### config.mk
export PLATFORM = asap7
export DESIGN_NAME = regfile_sb
export DESIGN_NICKNAME = d
export VERILOG_FILES = /design/src/rtl/regfile_sb.sv
export SDC_FILE = /design/constraint.sdc
export NUM_CORES = 2
export LEC_CHECK = 0
export BUFFER_PORTS_ARGS = -buffer_cell BUFx4_ASAP7_75t_R
export CORE_UTILIZATION = 45
export CORNER = BC
export CTS_CLUSTER_DIAMETER = 30
export DETAILED_ROUTE_END_ITERATION = 8
export GPL_TIMING_DRIVEN = 0
export PLACE_DENSITY = 0.64
export SLEW_MARGIN = 20
export SYNTH_ARGS = -nofsm -noshare
export SYNTH_HDL_FRONTEND = slang
export SYNTH_SLANG_ARGS = --single-unit
### constraint.sdc
# times in ps, capacitances in fF
create_clock -name clk -period 300 [get_ports clk]
set_input_delay 60 -clock clk [delete_from_list [all_inputs] [get_ports clk]]
set_output_delay 60 -clock clk [all_outputs]
set_load 2 [all_outputs]
### src/rtl/regfile_sb.sv
// regfile_sb: parametrised register file with a per-register pending
// (scoreboard) bit. Register 0 always reads as zero. Reads are combinational.
//
// Ports:
//   clk        rising-edge clock
//   rst_n      asynchronous active-low reset (clears registers and pending bits)
//   rAddress   NUM_RD read addresses, port i at [i*AW +: AW]
//   rdata      NUM_RD read data words, port i at [i*XLEN +: XLEN]
//   rbusy      pending bit of each read port's addressed register
//   wen        writeback enable (writes data, clears pending)
//   wAddress   writeback destination
//   wdata      writeback data
//   iss_en     issue strobe (sets pending on iss_addr)
//   iss_addr   destination of the issuing instruction
//   busy_vec   registered pending bits, bit 0 always 0
//   any_busy   OR of busy_vec
//
// Optional build macro: REGFILE_WR_BYPASS_EN
//   When defined, a read of the register being written this cycle returns
//   wdata combinationally. Its rbusy reads 0 unless the same register is
//   also being issued this cycle.
module regfile_sb #(
  parameter int XLEN   = 32,
  parameter int NREGS  = 32,
  parameter int NUM_RD = 2
) (
  input  logic                     clk,
  input  logic                     rst_n,
  input  logic [NUM_RD*$clog2(NREGS)-1:0] rAddress,
  output logic [NUM_RD*XLEN-1:0]   rdata,
  output logic [NUM_RD-1:0]        rbusy,
  input  logic                     wen,
  input  logic [$clog2(NREGS)-1:0] wAddress,
  input  logic [XLEN-1:0]          wdata,
  input  logic                     iss_en,
  input  logic [$clog2(NREGS)-1:0] iss_addr,
  output logic [NREGS-1:0]         busy_vec,
  output logic                     any_busy
);

  localparam int AW = $clog2(NREGS);

  logic [XLEN-1:0]  regs [NREGS];
  logic [NREGS-1:0] busy_q;

  logic wr_ok;
  logic iss_ok;

  assign wr_ok  = wen && (wAddress != '0);
  assign iss_ok = iss_en && (iss_addr != '0);

  // Register 0 is never written and its pending bit is never set, so it
  // stays at its reset value of zero.
  always_ff @(posedge clk or negedge rst_n) begin
    if (!rst_n) begin
      for (int k = 0; k < NREGS; k++) begin
        regs[k] <= '0;
      end
      busy_q <= '0;
    end else begin
      if (wr_ok) begin
        regs[wAddress]   <= wdata;
        busy_q[wAddress] <= 1'b0;
      end
      // Placed after the write clear so that a same-cycle issue to the
      // retiring destination keeps the register pending.
      if (iss_ok) begin
        busy_q[iss_addr] <= 1'b1;
      end
    end
  end

  assign busy_vec = busy_q;
  assign any_busy = |busy_q;

  for (genvar i = 0; i < NUM_RD; i++) begin : g_rd
    logic [AW-1:0]   ra;
    logic [XLEN-1:0] rd;
    logic            rb;

    assign ra = rAddress[i*AW +: AW];

    always_comb begin
      rd = regs[ra];
      rb = busy_q[ra];
      if (ra == '0) begin
        rd = '0;
        rb = 1'b0;
      end
`ifdef REGFILE_WR_BYPASS_EN
      // Gated by rst_n so that reads stay zero while reset is held.
      else if (rst_n && wen && (ra == wAddress)) begin
        rd = wdata;
        rb = iss_en && (iss_addr == ra);
      end
`endif
    end

    assign rdata[i*XLEN +: XLEN] = rd;
    assign rbusy[i]              = rb;
  end

endmodule

==> flow_summary.json <==
{
  "avgSynthCellArea_sq_um": 0.131,
  "n_antenna_cell": 0,
  "dieWidth_um": 47.6,
  "crit_buf_inv": 1,
  "ant_nets": 0,
  "synth_cells": 7144,
  "wire_per_inst_um": 4.79,
  "hold_slack_ps": 13.8,
  "r2r_slack_ps": 174,
  "finalClockSkew_ps": 0,
  "yosysUniqueCellTypes": 29,
  "fp.coreArea_sq_um": 2060,
  "fin_crit_sh": 1.22,
  "drt-vias-per-instance": 9.68,
  "ir_worst_vdd_v": 0.00712,
  "drt_wl_total_um": 43700,
  "wl_m4_um": 9450,
  "status": "complete, but fails checks",
  "synth_area_sq_um": 935,
  "die_area_sq_um": 2260,
  "vias": 88400,
  "cts_htree_levels": 2,
  "leakage_nw": 569,
  "cp_num_cells": 7,
  "clk_path_buf_depth": 3,
  "grt_usage": 0.220,
  "syn2layout_area_growth_pct": 16.0,
  "synth-seq-area-share": 0.415,
  "finalSetupViolations": 135,
  "maxCapViolCount": 0,
  "grt_pass1_wl_um": 56000,
  "tightest_slew_ps": 293,
  "finalCriticalPeriod_ps": 365,
  "first_pass_iters": 8,
  "grt_max_degree": 116,
  "dp_hpwl_um": 32000,
  "place_congestion": 0.723,
  "crit_path_top_delay_cell": "DFFASRHQNx1",
  "grt-ovfl-total": 0,
  "relSlewSlack": 0.0837,
  "drc": 0,
  "cts_tree": "done",
  "critical_path_class": "reg2out",
  "cts.sinks": 1023,
  "grt_pass1_vias": 68800,
  "wl_m2_um": 11700,
  "drive_gt1_frac": 0.290,
  "cpMostUsedCell": "OA211x2",
  "violations": "negative setup slack",
  "cp_cell_sequence": "NAND2x1, OA211x2, OR3x1, OA211x2, OR3x1, OA211x2, BUFx6f",
  "max_stage_delay_ps": 48,
  "final_common_cell": "AO21x1",
  "yosys_warnings": 1,
  "hold_path_class": "in2reg",
  "final_nets": 8723,
  "numCtsBuffers": 56,
  "cp_max_fo": 2,
  "setup_tns_ps": -4336,
  "cts_root_buf": "BUFx16f",
  "ys_seq_elements": 1023,
  "core.rowCount": 168,
  "cp-end-kind": "primary output",
  "critPathArrivalTime_ps": 305,
  "rsz0062_at_grt": "yes",
  "fmax_mhz": 2740,
  "start_kind": "flip-flop",
  "hold-path-cell-count": 3,
  "ios": 155,
  "fin_ws_ps": -65.3,
  "final_cell_mix": "AO21x1 (1,225), DFFASRHQNx1 (1,023), TIEHIx1 (1,023)",
  "wl_m3_um": 19900,
  "clk_latency_ps": 81,
  "critical_path_required_ps": 240,
  "r2r_cells": 5,
  "dieHeight_um": 47.6,
  "finalHoldViolations": 0,
  "start_util": 0.453,
  "port_buffers": 148,
  "slew_violations": 0,
  "clk_pin_slew_worst_paths_ps": 19,
  "drtIter0Drc": 3361,
  "p_per_area_nw_per_um2": 17900,
  "cpLargestDelayFamily": "compound AO/OA/AOI/OAI gates"
}
[layer usage]
| metal | vias up | track usage | part of all wire |
|---|---|---|---|
| M1 | 26400 | - | - |
| M2 | 48200 | 0.447 | 0.27 |
| M3 | 11800 | 0.426 | 0.46 |
| M4 | 1859 | 0.140 | 0.22 |
| M5 | 220 | 0.0716 | 0.055 |
| M6 | 20 | 0.00106 | 0.0046 |
| M7 | - | 0.00229 | 0.0014 |
[where the power goes]
group | switching [mW] | leakage [nW] | total (mW) | internal (mW)
Clock | 2.05 | 29.6 | 4.83 | 2.78
Sequential | 1.39 | 124 | 7.82 | 6.42
Combinational | 3.19 | 415 | 6.79 | 3.60
[cells in the mapped netlist]
master       count  area share
AND4x1          10      0.0011
BUFx6f           2     0.00031
OA33x2          24      0.0037
INVx3            1    0.000078
BUFx2          663       0.052
AO221x1         59      0.0092
OR2x2           67      0.0063
OA211x2        776       0.097
AOI221x1        35      0.0076
AOI211x1        66       0.012
NAND2x1        792       0.074
AO32x1          60      0.0075
AND5x1           3     0.00037
BUFx4f           7     0.00087
INVx2            3     0.00019
OAI22x1         31      0.0048
AND2x2         188       0.018
AO21x1        1236        0.12
OR3x1          312       0.029
INVx1          503       0.024
DFFASRHQNx1   1023        0.41
TIELOx1          1    0.000047
AOI22x1          2     0.00031
NOR2x1        1014       0.095
AOI21x1          4     0.00050
TIEHIx1          1    0.000047
OA21x2         142       0.015
AND3x1          62      0.0058
BUFx3           57      0.0053
[area by class of cell]
| class | instances | area [sq um] |
|---|---|---|
| Fill cell | 11100 | 980 |
| Clock buffer | 76 | 27.2 |
| Clock inverter | 25 | 2.87 |
| Tie cell | 1024 | 44.8 |
| Multi-Input combinational cell | 4883 | 472 |
| Buffer | 726 | 64.1 |
| Sequential cell | 1023 | 388 |
| Tap cell | 421 | 12.3 |
| Timing Repair Buffer | 446 | 51.3 |
| Inverter | 507 | 22.5 |
[logic make-up (layout without fill, tap and decap cells)]
family,after synthesis,in the layout,share of synthesized area
other cells,2,1024,0.0000935
flops,1023,1023,0.415
simple gates,2448,2448,0.229
compound gates,2435,2435,0.274
buf+inv,1236,1780,0.0820
[metrics by stage]
| stage | setup WS, ps | instance area [sq um] | instances | total power, mW | util |
|---|---|---|---|---|---|
| final | -65.3 | 1080 | 9131 | 19.4 | 0.525 |
| after global routing | -70.8 | 1080 | 9131 | 19.7 | 0.525 |
| after CTS | -75.2 | 1070 | 9055 | 19.0 | 0.517 |
| after detailed placement | -110 | 1010 | 8746 | 13.9 | 0.490 |
| after global placement | -665 | 1010 | 8735 | 14.0 | 0.488 |
| after floorplan | 5.36 | 980 | 8166 | 12.5 | - |
[flip-flops by register name, indices dropped and copies added (netlist names)]
| signal | flops |
|---|---|
| busy_vec | 31 |
| regs | 992 |
[worst reg2reg max path: stages (launching register included)]
cell and delay (ps):
DFFASRHQNx1 49, BUFx3 20, BUFx3 13, BUFx3 12, NOR2x1 7, AO21x1 13
[timing repair]
item,in CTS,in global routing
hold buffers,36,0
setup buffers,171,56
setup endpoints to repair,67,253
endpoints found under the hold margin,103,0
resized for setup,396,188
cloned,4,13
pin swaps,194,73
[path summary, 6_finish.rpt]
check	start	to
min in group asynchronous	rst_n	regs[122]$_DFFE_PN0P_
max reg2reg	regs[525]$_DFFE_PN0P_	regs[525]$_DFFE_PN0P_
max	regs[664]$_DFFE_PN0P_	rdata[24]
min	wdata[17]	regs[17]$_DFFE_PN0P_
min reg2reg	busy_vec[16]$_DFF_PN0_	busy_vec[16]$_DFF_PN0_
max in group asynchronous	rst_n	regs[870]$_DFFE_PN0P_
(Power assumes the default switching activity.)
